--- config.mk ---
export PLATFORM = ihp-sg13g2
export DESIGN_NAME = sys_top
export DESIGN_NICKNAME = d
export VERILOG_FILES = /design/src/rtl/sys_top.sv
export SDC_FILE = /design/constraint.sdc
export NUM_CORES = 1
export LEC_CHECK = 0
export BUFFER_PORTS_ARGS = -buffer_cell sg13g2_buf_2
export CORE_MARGIN = 20
export CORE_UTILIZATION = 55
export CTS_BUF_LIST = sg13g2_buf_4 sg13g2_buf_8
export CTS_CLUSTER_DIAMETER = 100
export DETAILED_ROUTE_END_ITERATION = 6
export GPL_TIMING_DRIVEN = 0
export HOLD_SLACK_MARGIN = 0.05
export PLACE_DENSITY_LB_ADDON = 0.12
export RECOVER_POWER = 25
export SYNTH_ARGS = -nofsm -noshare
export SYNTH_HDL_FRONTEND = slang
export SYNTH_SLANG_ARGS = --single-unit
--- constraint.sdc ---
create_clock -name CLK -period 5.3 [get_ports CLK]
set_clock_uncertainty 0.05 [all_clocks]
set_input_delay 0.265 -clock CLK [delete_from_list [all_inputs] [get_ports CLK]]
set_output_delay 0.265 -clock CLK [all_outputs]
set_load 0.05 [all_outputs]
--- src/rtl/sys_top.sv ---
// sys_top: UART-controlled register file and ALU.
// RX decodes 11-bit frames (start, data LSB first, even parity, stop) into bytes,
// a command FSM interprets them (write / read / load+exec / exec), and TX returns
// read data or ALU results as frames, back to back.
module sys_top #(
  parameter int FRAME_WIDTH         = 8,
  parameter int ALU_DATA_WIDTH      = 16,
  parameter int ALU_FUNC_WIDTH      = 4,
  parameter int REG_FILE_DEPTH      = 16,
  parameter int REG_FILE_ADDR_WIDTH = $clog2(REG_FILE_DEPTH),
  parameter int CLKS_PER_BIT        = 16
) (
  input  logic CLK,
  input  logic RST,
  input  logic RX_IN,
  output logic TX_OUT,
  output logic par_err,
  output logic stp_err,
  output logic strt_glitch
);

  localparam int LAST_BIT   = FRAME_WIDTH + 2;
  localparam int BIT_W      = $clog2(LAST_BIT + 1);
  localparam int CNT_W      = (CLKS_PER_BIT > 1) ? $clog2(CLKS_PER_BIT) : 1;
  localparam int RES_FRAMES = (ALU_DATA_WIDTH + FRAME_WIDTH - 1) / FRAME_WIDTH;
  localparam int BUF_W      = RES_FRAMES * FRAME_WIDTH;
  localparam int LEFT_W     = $clog2(RES_FRAMES + 1);

  localparam logic [CNT_W-1:0] CNT_MAX  = CNT_W'(CLKS_PER_BIT - 1);
  localparam logic [CNT_W-1:0] CNT_HALF = CNT_W'(CLKS_PER_BIT / 2);
  localparam logic [BIT_W-1:0] BIT_LAST = BIT_W'(LAST_BIT);
  localparam logic [BIT_W-1:0] BIT_PAR  = BIT_W'(FRAME_WIDTH + 1);
  localparam logic [BIT_W-1:0] BIT_DMAX = BIT_W'(FRAME_WIDTH);

  localparam logic [FRAME_WIDTH-1:0] CMD_WR   = FRAME_WIDTH'(8'hAA);
  localparam logic [FRAME_WIDTH-1:0] CMD_RD   = FRAME_WIDTH'(8'hBB);
  localparam logic [FRAME_WIDTH-1:0] CMD_LDEX = FRAME_WIDTH'(8'hCC);
  localparam logic [FRAME_WIDTH-1:0] CMD_EX   = FRAME_WIDTH'(8'hDD);

  typedef enum logic [3:0] {
    S_IDLE, S_WR_ADDR, S_WR_DATA, S_RD_ADDR, S_OPA, S_OPB, S_FUNC, S_EXEC, S_SEND
  } state_t;

  // ---------------- receiver ----------------
  logic                   rx_prev_q, rx_prev_d;
  logic                   rx_busy_q, rx_busy_d;
  logic [CNT_W-1:0]       rx_cnt_q, rx_cnt_d;
  logic [BIT_W-1:0]       rx_bit_q, rx_bit_d;
  logic [FRAME_WIDTH-1:0] rx_shift_q, rx_shift_d;
  logic                   rx_par_q, rx_par_d;
  logic                   rx_valid_q, rx_valid_d;
  logic                   par_err_q, par_err_d;
  logic                   stp_err_q, stp_err_d;
  logic                   glitch_q, glitch_d;

  // ---------------- transmitter ----------------
  logic                   tx_busy_q, tx_busy_d;
  logic [CNT_W-1:0]       tx_cnt_q, tx_cnt_d;
  logic [BIT_W-1:0]       tx_bit_q, tx_bit_d;
  logic [FRAME_WIDTH+1:0] tx_shift_q, tx_shift_d;
  logic                   tx_out_q, tx_out_d;
  logic                   tx_ready, tx_valid, tx_load;
  logic [FRAME_WIDTH-1:0] tx_data;

  // ---------------- command FSM / datapath ----------------
  state_t                        state_q, state_d;
  logic [REG_FILE_ADDR_WIDTH-1:0] addr_q, addr_d;
  logic [ALU_FUNC_WIDTH-1:0]     func_q, func_d;
  logic [BUF_W-1:0]              send_buf_q, send_buf_d;
  logic [LEFT_W-1:0]             send_left_q, send_left_d;
  logic                          rf_we;
  logic [REG_FILE_ADDR_WIDTH-1:0] rf_waddr;
  logic [FRAME_WIDTH-1:0]        rf_wdata;
  logic [FRAME_WIDTH-1:0]        reg_q [REG_FILE_DEPTH];
  logic [ALU_DATA_WIDTH-1:0]     alu_a, alu_b, alu_res;

  assign TX_OUT      = tx_out_q;
  assign par_err     = par_err_q;
  assign stp_err     = stp_err_q;
  assign strt_glitch = glitch_q;

  // RX next state: start on a falling edge while idle, sample every bit at mid-period.
  always_comb begin
    rx_prev_d  = RX_IN;
    rx_busy_d  = rx_busy_q;
    rx_cnt_d   = rx_cnt_q;
    rx_bit_d   = rx_bit_q;
    rx_shift_d = rx_shift_q;
    rx_par_d   = rx_par_q;
    rx_valid_d = 1'b0;
    par_err_d  = 1'b0;
    stp_err_d  = 1'b0;
    glitch_d   = 1'b0;
    if (!rx_busy_q) begin
      // The edge cycle itself counts as cycle 0 of the start bit.
      if (rx_prev_q && !RX_IN) begin
        rx_busy_d = 1'b1;
        rx_cnt_d  = CNT_W'(1);
        rx_bit_d  = '0;
      end
    end else begin
      if (rx_cnt_q == CNT_MAX) begin
        rx_cnt_d = '0;
        rx_bit_d = rx_bit_q + BIT_W'(1);
      end else begin
        rx_cnt_d = rx_cnt_q + CNT_W'(1);
      end
      if (rx_cnt_q == CNT_HALF) begin
        if (rx_bit_q == '0) begin
          if (RX_IN) begin
            glitch_d  = 1'b1;
            rx_busy_d = 1'b0;
          end
        end else if (rx_bit_q <= BIT_DMAX) begin
          rx_shift_d = {RX_IN, rx_shift_q[FRAME_WIDTH-1:1]};
        end else if (rx_bit_q == BIT_PAR) begin
          rx_par_d = RX_IN;
        end else begin
          rx_busy_d  = 1'b0;
          par_err_d  = (rx_par_q != ^rx_shift_q);
          stp_err_d  = !RX_IN;
          rx_valid_d = (rx_par_q == ^rx_shift_q) && RX_IN;
        end
      end
    end
  end

  // TX accepts a new byte when idle or in the very last cycle of a stop bit.
  assign tx_ready = !tx_busy_q || ((tx_cnt_q == CNT_MAX) && (tx_bit_q == BIT_LAST));
  assign tx_load  = tx_valid && tx_ready;

  // TX next state: start bit on load, then shift data, parity, stop.
  always_comb begin
    tx_busy_d  = tx_busy_q;
    tx_cnt_d   = tx_cnt_q;
    tx_bit_d   = tx_bit_q;
    tx_shift_d = tx_shift_q;
    tx_out_d   = tx_out_q;
    if (tx_load) begin
      tx_busy_d  = 1'b1;
      tx_cnt_d   = '0;
      tx_bit_d   = '0;
      tx_out_d   = 1'b0;
      tx_shift_d = {1'b1, ^tx_data, tx_data};
    end else if (tx_busy_q) begin
      if (tx_cnt_q == CNT_MAX) begin
        tx_cnt_d = '0;
        if (tx_bit_q == BIT_LAST) begin
          tx_busy_d = 1'b0;
          tx_out_d  = 1'b1;
        end else begin
          tx_bit_d   = tx_bit_q + BIT_W'(1);
          tx_out_d   = tx_shift_q[0];
          tx_shift_d = {1'b1, tx_shift_q[FRAME_WIDTH+1:1]};
        end
      end else begin
        tx_cnt_d = tx_cnt_q + CNT_W'(1);
      end
    end
  end

  assign alu_a = ALU_DATA_WIDTH'(reg_q[0]);
  assign alu_b = ALU_DATA_WIDTH'(reg_q[1]);

  // ALU on zero-extended REG0 / REG1, result modulo 2^ALU_DATA_WIDTH.
  always_comb begin
    alu_res = '0;
    case (func_q)
      ALU_FUNC_WIDTH'(0):  alu_res = alu_a + alu_b;
      ALU_FUNC_WIDTH'(1):  alu_res = alu_a - alu_b;
      ALU_FUNC_WIDTH'(2):  alu_res = alu_a * alu_b;
      ALU_FUNC_WIDTH'(3):  alu_res = (alu_b == '0) ? '0 : alu_a / alu_b;
      ALU_FUNC_WIDTH'(4):  alu_res = alu_a & alu_b;
      ALU_FUNC_WIDTH'(5):  alu_res = alu_a | alu_b;
      ALU_FUNC_WIDTH'(6):  alu_res = ~(alu_a & alu_b);
      ALU_FUNC_WIDTH'(7):  alu_res = ~(alu_a | alu_b);
      ALU_FUNC_WIDTH'(8):  alu_res = alu_a ^ alu_b;
      ALU_FUNC_WIDTH'(9):  alu_res = ~(alu_a ^ alu_b);
      ALU_FUNC_WIDTH'(10): alu_res = (alu_a == alu_b) ? ALU_DATA_WIDTH'(1) : '0;
      ALU_FUNC_WIDTH'(11): alu_res = (alu_a >  alu_b) ? ALU_DATA_WIDTH'(2) : '0;
      ALU_FUNC_WIDTH'(12): alu_res = (alu_a <  alu_b) ? ALU_DATA_WIDTH'(3) : '0;
      ALU_FUNC_WIDTH'(13): alu_res = alu_a >> 1;
      ALU_FUNC_WIDTH'(14): alu_res = alu_a << 1;
      default:             alu_res = '0;
    endcase
  end

  // Command FSM: consumes delivered bytes, drives the register write port and TX.
  always_comb begin
    state_d     = state_q;
    addr_d      = addr_q;
    func_d      = func_q;
    send_buf_d  = send_buf_q;
    send_left_d = send_left_q;
    rf_we       = 1'b0;
    rf_waddr    = '0;
    rf_wdata    = '0;
    tx_valid    = 1'b0;
    tx_data     = send_buf_q[FRAME_WIDTH-1:0];
    case (state_q)
      S_IDLE: if (rx_valid_q) begin
        if (rx_shift_q == CMD_WR)        state_d = S_WR_ADDR;
        else if (rx_shift_q == CMD_RD)   state_d = S_RD_ADDR;
        else if (rx_shift_q == CMD_LDEX) state_d = S_OPA;
        else if (rx_shift_q == CMD_EX)   state_d = S_FUNC;
      end
      S_WR_ADDR: if (rx_valid_q) begin
        addr_d  = rx_shift_q[REG_FILE_ADDR_WIDTH-1:0];
        state_d = S_WR_DATA;
      end
      S_WR_DATA: if (rx_valid_q) begin
        rf_we    = 1'b1;
        rf_waddr = addr_q;
        rf_wdata = rx_shift_q;
        state_d  = S_IDLE;
      end
      S_RD_ADDR: if (rx_valid_q) begin
        send_buf_d  = BUF_W'(reg_q[rx_shift_q[REG_FILE_ADDR_WIDTH-1:0]]);
        send_left_d = LEFT_W'(1);
        state_d     = S_SEND;
      end
      S_OPA: if (rx_valid_q) begin
        rf_we    = 1'b1;
        rf_waddr = REG_FILE_ADDR_WIDTH'(0);
        rf_wdata = rx_shift_q;
        state_d  = S_OPB;
      end
      S_OPB: if (rx_valid_q) begin
        rf_we    = 1'b1;
        rf_waddr = REG_FILE_ADDR_WIDTH'(1);
        rf_wdata = rx_shift_q;
        state_d  = S_FUNC;
      end
      S_FUNC: if (rx_valid_q) begin
        func_d  = rx_shift_q[ALU_FUNC_WIDTH-1:0];
        state_d = S_EXEC;
      end
      S_EXEC: begin
        send_buf_d  = BUF_W'(alu_res);
        send_left_d = LEFT_W'(RES_FRAMES);
        state_d     = S_SEND;
      end
      S_SEND: begin
        // Low byte goes first; leave only after the final stop bit has gone out.
        if (send_left_q != '0) begin
          tx_valid = 1'b1;
          if (tx_ready) begin
            send_buf_d  = send_buf_q >> FRAME_WIDTH;
            send_left_d = send_left_q - LEFT_W'(1);
          end
        end else if (!tx_busy_q) begin
          state_d = S_IDLE;
        end
      end
      default: state_d = S_IDLE;
    endcase
  end

  // State registers; the edge detector history resets low so a line held low
  // through reset release is not mistaken for a start bit.
  always_ff @(posedge CLK or negedge RST) begin
    if (!RST) begin
      rx_prev_q   <= 1'b0;
      rx_busy_q   <= 1'b0;
      rx_cnt_q    <= '0;
      rx_bit_q    <= '0;
      rx_shift_q  <= '0;
      rx_par_q    <= 1'b0;
      rx_valid_q  <= 1'b0;
      par_err_q   <= 1'b0;
      stp_err_q   <= 1'b0;
      glitch_q    <= 1'b0;
      tx_busy_q   <= 1'b0;
      tx_cnt_q    <= '0;
      tx_bit_q    <= '0;
      tx_shift_q  <= '1;
      tx_out_q    <= 1'b1;
      state_q     <= S_IDLE;
      addr_q      <= '0;
      func_q      <= '0;
      send_buf_q  <= '0;
      send_left_q <= '0;
    end else begin
      rx_prev_q   <= rx_prev_d;
      rx_busy_q   <= rx_busy_d;
      rx_cnt_q    <= rx_cnt_d;
      rx_bit_q    <= rx_bit_d;
      rx_shift_q  <= rx_shift_d;
      rx_par_q    <= rx_par_d;
      rx_valid_q  <= rx_valid_d;
      par_err_q   <= par_err_d;
      stp_err_q   <= stp_err_d;
      glitch_q    <= glitch_d;
      tx_busy_q   <= tx_busy_d;
      tx_cnt_q    <= tx_cnt_d;
      tx_bit_q    <= tx_bit_d;
      tx_shift_q  <= tx_shift_d;
      tx_out_q    <= tx_out_d;
      state_q     <= state_d;
      addr_q      <= addr_d;
      func_q      <= func_d;
      send_buf_q  <= send_buf_d;
      send_left_q <= send_left_d;
    end
  end

  // Register file entries; REG0/REG1 feed the ALU directly so these are flops.
  for (genvar gi = 0; gi < REG_FILE_DEPTH; gi++) begin : g_rf
    always_ff @(posedge CLK or negedge RST) begin
      if (!RST) begin
        reg_q[gi] <= '0;
      end else if (rf_we && (rf_waddr == REG_FILE_ADDR_WIDTH'(gi))) begin
        reg_q[gi] <= rf_wdata;
      end
    end
  end

endmodule

==> summary.md, run 1 <==
| Metric | Value |
|---|---|
| Die outline height | `267 um` |
| Net switching power figure | `0.000620 W` |
| Pin count of the biggest net entering global routing | `17` |
| Post-route setup TNS | `0 ns` |
| Via count | `around 15000` |
| I/O pin total | `7` |
| Min Hold Slack | `0.235 ns` |
| Post-Place Cells | `2029` |
| Critical Path Start Type | `register` |
| Hold Path Cell Cnt | `2` |
| DRC violation count after routing | `0` |
| Run status | `complete, but fails checks` |
| Highest-count cells in the layout ignoring fill and taps | `320 x sg13g2_buf_1, 213 x sg13g2_nand2_1, 200 x sg13g2_dfrbpq_1` |
| Number of setup violations in the final report | `0` |
| Worst reg-to-reg path cell count | `35` |
| Crit path DAT | `5.26 ns` |
| Net Sw Frac | `0.174` |
| Number of global-route vias before repair | `roughly 14000` |
| Combinational cell fraction of total power | `0.084` |
| Highest-delay cell along the critical path | `sg13g2_or4_1` |
| Clock latency on the worst-skew pair | `between 0.3 and 0.4 ns` |
| Pins Over Slew Limit | `0` |
| Count of non-filler cells in the finished layout | `between 2000 and 2500` |
| Minimum period implied by the final worst setup slack | `5.13 ns` |
| Sequential fraction of design power | `0.597` |
| Final hold viol count | `0` |
| Number of synthesized register bits | `200` |
| Total Metal4 wirelength after detailed routing | `4.67 mm` |
| Violation count after the first detailed-routing iteration | `1102` |
| Root Buffer Master | `sg13g2_buf_8` |
| Clock-pin slew reported for the worst setup and hold paths after clock tree synthesis | `~0.030 ns` |
| Initial core utilization | `0.560` |
| Clock network fraction of design power | `0.319` |
| DRT Wirelength | `69.2 mm` |
| Number of different library cells in the post-synthesis netlist | `39` |
| Number of antenna violations at the first check in global routing | `0` |
| Critical path capture point type | `register` |
| Post-Synthesis Cells | `1880` |
| Power per unit of standard cell area | `116 nW/um^2` |
| Input/output buffers | `6` |
| NumNets Final | `roughly 2100` |
| Largest fanout of any net on the critical path | `8` |
| Routed wl Metal3 | `31.8 mm` |
| Length of routed wiring on Metal2 | `about 32 mm` |
| Overall die area | `71200 um^2` |
| Worst flop-to-flop path endpoint | `send_buf_q[0]` |
| Synth warn | `1` |
| Cell Int Power | `between 0.002 and 0.003 W` |
| Critical Path RT | `5.43 ns` |
| Remaining Overflow, GRT | `0` |
| Final antenna-violating net count | `0` |
| Ant. Diodes | `0` |
| Transition time of the tightest slew-check pin | `about 0.48 ns` |
| Post-synthesis net count | `approximately 1900` |
| Max transition margin | `0.809` |
| Non-Filler Cell Area, Final | `just over 30000 um^2` |
| Most common library cell in the layout ignoring fill and taps | `sg13g2_buf_1` |
| Worst flop-to-flop path startpoint | `alu_b[0]` |
| GPL Wtd Cong | `approximately 0.51` |
| Total number of clock tree sinks | `200` |
| Failing checks | `fanout limit` |
| Top cell family by delay on the critical path | `simple AND/OR/NAND/NOR gates` |
| Max incr delay on CP | `0.23 ns` |
| Bufs on Longest Clock Path | `3` |
| Post-Synthesis Mean Instance Area | `15.1 um^2` |
| Leakage power of the design | `1390 nW` |
| Area growth from synthesis to final layout | `8.40%` |
| Pins over their fanout limit | `1` |
| Tap cell instance count | `0` |
| Share of final-layout standard cells stronger than drive strength 1 | `0.0559` |
| First-pass iteration count of the detailed router | `5` |
| Core area | `50500 um^2` |
| Start point of the worst hold path | `TX_OUT` |
| GRT Overall Usage | `0.125` |
| Wire length of the first global-routing pass | `105 mm` |
| Maximum Capacitance Violations | `0` |
| Mean routed wirelength per cell | `33.0 um` |
| Final Cycle Share | `0.968` |
| Worst setup path class | `register to register` |
| Placed wire-length estimate | `53.6 mm` |
| Vias per inst | `between 7 and 8` |
| Number of buffer and inverter stages on the critical path | `13` |
| Maximum operating frequency | `195 MHz` |
| Sequential share of the synthesized area | `0.346` |
| CTS tree | `built` |
| Setup repair after global routing missed its margin | `no` |
| Worst reg-to-reg setup slack | `0.17 ns` |
| Overall power after layout | `0.00356 W` |
| Worst vdd ir | `~3.4 mV` |
| Class of the worst hold path | `register to register` |
| Horizontal extent of the die | `267 um` |
| Number of placement rows | `59` |
| Placed Instance Area | `29400 um^2` |
| Post-synthesis cell area | `28300 um^2` |
| H-Tree Level Count | `5` |
| Hold Crit Endpoint | `TX_OUT` |
| Total CTS buffers | `49` |
==> flip-flops by register name, indices dropped and copies added (netlist names), 2 cells and up <==
signal / count
tx_cnt_q: 4
send_buf_q: 16
func_q: 4
state_q: 4
addr_q: 4
tx_bit_q: 4
alu_b: 8
tx_shift_q: 9
alu_a: 8
rx_bit_q: 4
reg_q: 112
rx_cnt_q: 4
rx_shift_q: 8
send_left_q: 2
==> timing repair <==
item / 4_1_cts / 5_1_grt
pin swaps: 3 / 3
resized for setup: 2 / 6
hold buffers: 1 / 0
setup buffers: 4 / 3
setup endpoints to repair: 2 / 2
hold endpoints to repair: 1 / 0
==> how the worst max path moves through the flow <==
stage | startpoint | end | slack [ns] | cells after the start
floorplan | alu_b[7] | send_buf_q[0] | 1.14 | 31
global placement | alu_b[7] | send_buf_q[0] | 0.57 | 31
detailed placement | alu_b[0] | send_buf_q[0] | -0.19 | 34
CTS | alu_b[0] | send_buf_q[0] | 0.02 | 35
global route | alu_b[0] | send_buf_q[0] | 0.01 | 37
finish | alu_b[0] | send_buf_q[0] | 0.17 | 35
==> worst min-delay path: stages (launching register included) <==
cell             delay [ns]
sg13g2_dfrbpq_1        0.18
sg13g2_a21oi_1         0.05
sg13g2_nor2_1          0.03
==> logic make-up after synthesis <==
family                    share of synthesized area
muxes                                         0.149
AOI/OAI and AO/OA                             0.137
DFF                                           0.346
xor gates and xnor gates                     0.0810
and+or+nand+nor                               0.210
buffers and inverters                        0.0762
==> layer usage <==
layer   global-route usage  part of all wire  vias up
Metal1                   -                 -     7116
Metal2               0.295              0.47     6924
Metal3               0.205              0.46      647
Metal4             0.00897             0.068       22
Metal5             0.00124            0.0045        -
==> cell type report <==
class	count	area, um^2
inverter	52	290
sequential	200	9800
clock inverter	8	43.5
buffer	212	1870
timing repair buffer	157	1180
multi-input combinational	1416	16300
clock buffer	49	1160
fill	2714	19800
==> per-stage QoR <==
stage           util  worst slack (ns)
6_report       0.607             0.170
5_1_grt        0.607            0.0120
4_1_cts        0.606            0.0197
3_5_place_dp   0.582            -0.194
3_3_place_gp   0.561             0.575
2_1_floorplan      -              1.14
==> synthesized netlist by cell type (all sizes together) <==
master  number  share of area
nand2      215          0.055
buf        212          0.066
dfrbpq     200           0.35
o21ai      166          0.053
mux2       148          0.095
nor2       139          0.036
xnor2      122          0.063
a21oi      100          0.033
nand3       62          0.020
and2        60          0.019
inv         52          0.010
a221oi      42          0.022
a22oi       41          0.016
nand2b      41          0.013
mux4        40          0.054
xor2        36          0.018
nor3        34          0.011
nor2b       33          0.011
a21o        32          0.014
or2         23         0.0074
nand4       21         0.0081
nor4        19         0.0096
and3        17         0.0076
and4         8         0.0041
or3          6         0.0027
or4          6         0.0031
nand3b       5         0.0022
==> power groups by stage <==
stage	Clock, W	Combinational, W	Sequential, W
CTS	0.00113	0.000303	0.00213
global placement	0	0.000277	0.00216
floorplan	0	0.000213	0.00215
global route	0.00119	0.000328	0.00213
finish	0.00114	0.000301	0.00213
detailed placement	0	0.000300	0.00215
(Power assumes the default switching activity.)
==> run 2, diff against run 1 <==
- BUFFER_PORTS_ARGS: -buffer_cell sg13g2_buf_2 -> unset
- DONT_BUFFER_PORTS: unset -> 1
- PLACE_DENSITY: unset -> 0.72
- PLACE_DENSITY_LB_ADDON: 0.12 -> unset
==> summary.md, run 2 (synthesized netlist as in run 1, its figures left out) <==
| Metric | Value |
|---|---|
| Largest register by flop count | `reg_q (unchanged)` |
| Max transition margin | `0.811 (was 0.809)` |
| Largest fanout of any net on the critical path | `8 (unchanged)` |
| Maximum Capacitance Violations | `0 (unchanged)` |
| Mean routed wirelength per cell | `31.9 um (was 33.0 um)` |
| Pre-CTS setup slack | `-0.170 ns (was -0.194 ns)` |
| Length of routed wiring on Metal2 | `30.4 mm (was 32.4 mm)` |
| GRT Overall Usage | `0.119 (was 0.125)` |
| NumNets Final | `2052 (was 2091)` |
| Total Metal4 wirelength after detailed routing | `4.55 mm (was 4.67 mm)` |
| Critical Path RT | `5.42 ns (was 5.43 ns)` |
| Wire length of the first global-routing pass | `100 mm (was 105 mm)` |
| DRT Wirelength | `65.6 mm (was 69.2 mm)` |
| Crit path DAT | `5.15 ns (was 5.26 ns)` |
| Number of setup violations in the final report | `0 (unchanged)` |
| Root Buffer Master | `sg13g2_buf_8 (unchanged)` |
| Routed wl Metal3 | `30.3 mm (was 31.8 mm)` |
| GPL Wtd Cong | `0.544 (was 0.514)` |
| Run status | `complete, but fails checks (unchanged)` |
| Total CTS buffers | `49 (unchanged)` |
| Initial core utilization | `0.560 (unchanged)` |
| Highest-count cells in the layout ignoring fill and taps | `283 x sg13g2_buf_1, 211 x sg13g2_nand2_1, 200 x sg13g2_dfrbpq_1 (was 320 x sg13g2_buf_1, 213 x sg13g2_nand2_1, 200 x sg13g2_dfrbpq_1)` |
| Leakage power of the design | `1410 nW (was 1390 nW)` |
| Pins Over Slew Limit | `0 (unchanged)` |
| Violation count after the first detailed-routing iteration | `1042 (was 1102)` |
| Tap cell instance count | `0 (unchanged)` |
| Total number of clock tree sinks | `200 (unchanged)` |
| Final antenna-violating net count | `0 (unchanged)` |
| I/O pin total | `7 (unchanged)` |
| Maximum operating frequency | `199 MHz (was 195 MHz)` |
| Max reg flops | `112 (unchanged)` |
| Count of non-filler cells in the finished layout | `2055 (was 2094)` |
| Utilization after layout | `0.602 (was 0.607)` |
| Failing checks | `fanout limit (unchanged)` |
| Placed wire-length estimate | `50.1 mm (was 53.6 mm)` |
| Die outline height | `267 um (unchanged)` |
| Startpoint of the most critical setup path | `alu_b[6] (was alu_b[0])` |
| Worst setup path class | `register to register (unchanged)` |
| Number of placement rows | `59 (unchanged)` |
| Clock-pin slew reported for the worst setup and hold paths after clock tree synthesis | `0.03 ns (about the same)` |
| Slack of the critical path | `0.262 ns (was 0.170 ns)` |
| Class of the worst hold path | `input port to asynchronous set/reset pin (was register to register)` |
| Most common library cell in the layout ignoring fill and taps | `sg13g2_buf_1 (unchanged)` |
| Clock latency on the worst-skew pair | `0.31 ns (about the same)` |
| Leading registers by flop count | `reg_q: 112 flops, send_buf_q: 16 flops, tx_shift_q: 9 flops (unchanged)` |
| Number of antenna violations at the first check in global routing | `0 (unchanged)` |
| Post-route setup TNS | `0 ns (unchanged)` |
| Post-Place Cells | `1987 (was 2029)` |
| Power per unit of standard cell area | `116 nW/um^2 (about the same)` |
| Share of final-layout standard cells stronger than drive strength 1 | `0.0584 (was 0.0559)` |
| Number of global-route vias before repair | `14200 (was 14500)` |
| Overall die area | `71200 um^2 (unchanged)` |
| Vias per inst | `7.03 (was 7.02)` |
| Min Hold Slack | `0.0231 ns (was 0.235 ns)` |
| Area growth from synthesis to final layout | `7.53% (was 8.40%)` |
| Via count | `14400 (was 14700)` |
| Final Cycle Share | `0.951 (was 0.968)` |
| Ant. Diodes | `0 (unchanged)` |
| First-pass iteration count of the detailed router | `5 (unchanged)` |
| Worst flop-to-flop path startpoint | `alu_b[6] (was alu_b[0])` |
| Remaining Overflow, GRT | `0 (unchanged)` |
| Input/output buffers | `0 (was 6)` |
| Worst vdd ir | `3.43 mV (was 3.41 mV)` |
| Transition time of the tightest slew-check pin | `0.474 ns (was 0.479 ns)` |
| Final hold viol count | `0 (unchanged)` |
| Count of fill cells added during filler insertion | `2695 (was 2714)` |
| Number of buffer and inverter stages on the critical path | `11 (was 13)` |
| Top cell family by delay on the critical path | `simple AND/OR/NAND/NOR gates (unchanged)` |
| Core area | `50500 um^2 (unchanged)` |
| Critical path capture point type | `register (unchanged)` |
| Bufs on Longest Clock Path | `3 (unchanged)` |
| Critical Path Start Type | `register (unchanged)` |
| DRC violation count after routing | `0 (unchanged)` |
| CTS tree | `built (unchanged)` |
| Highest-delay cell along the critical path | `sg13g2_or4_1 (unchanged)` |
| Max incr delay on CP | `0.24 ns (was 0.23 ns)` |
| Pins over their fanout limit | `1 (unchanged)` |
| Pin count of the biggest net entering global routing | `201 (was 17)` |
| Horizontal extent of the die | `267 um (unchanged)` |
| Minimum period implied by the final worst setup slack | `5.04 ns (was 5.13 ns)` |
| H-Tree Level Count | `5 (unchanged)` |
==> run 2: changes by cell type in the layout (fill, tap and decap cells not counted) <==
| cell | change |
|---|---|
| sg13g2_buf_4 | +3 |
| sg13g2_buf_1 | -37 |
| sg13g2_nand2b_2 | +1 |
| sg13g2_nor4_2 | +1 |
| sg13g2_nand2b_1 | -1 |
| sg13g2_inv_1 | -1 |
| sg13g2_nand2_1 | -2 |
| sg13g2_inv_2 | +1 |
| sg13g2_nor4_1 | -1 |
| sg13g2_nand2_2 | +2 |
| sg13g2_buf_2 | -5 |
==> run 2: layout make-up <==
class,count,area (um^2),area share
multi-input cells,1416,16400,0.538
flip-flops and latches,200,9800,0.322
plain buffers,212,1870,0.0614
clock buffers,49,1160,0.0380
repair buffers,118,905,0.0298
inverters,52,292,0.00960
clock inverters,8,43.5,0.00143
==> run 2: report_power, final <==
| group | switching (W) | internal, W |
|---|---|---|
| Sequential | 0.0000130 | 0.00212 |
| Combinational | 0.000137 | 0.000137 |
| Clock | 0.000439 | 0.000682 |
==> run 2: path summary, 6_finish.rpt <==
path,end,slack (ns),cells after the start
max in group asynchronous,reg_q[32],5.06,0
worst max register to register,send_buf_q[0],0.26,34
worst min register to register,tx_shift_q[8],0.24,2
worst min-delay path,reg_q[25],0.02,0
worst max-delay path,send_buf_q[0],0.26,34
min in group CLK,stp_err,0.13,2
==> run 2: timing repair <==
item,CTS,global route
setup buffers,3,7
hold endpoints to repair,1,0
hold buffers,1,0
gates resized for setup,2,18
endpoints found under the setup margin,2,2
pin swaps,2,9
==> run 2: per-layer routing <==
metal / GRT usage / vias up / part of all wire
Metal5: 0.00115 / - / 0.0067
Metal4: 0.0111 / 36 / 0.069
Metal3: 0.198 / 632 / 0.46
Metal2: 0.274 / 6746 / 0.46
Metal1: - / 7035 / -
==> run 2: worst register-to-register path, delay by kind of cell (launching register included) <==
kind / cells / stage delay [ns]
AO/OA/AOI/OAI: 8 / 1.15
XOR/XNOR: 1 / 0.16
buffers and inverters: 11 / 1.23
flip-flops: 1 / 0.20
multiplexers: 1 / 0.21
AND/OR/NAND/NOR: 13 / 1.89
==> run 2: metrics by stage <==
stage | total power (W) | instance area (um^2)
floorplan | 0.00236 | 28300
global placement | 0.00240 | 28300
detailed placement | 0.00242 | 29100
CTS | 0.00352 | 30300
global route | 0.00361 | 30400
finish | 0.00353 | 30400
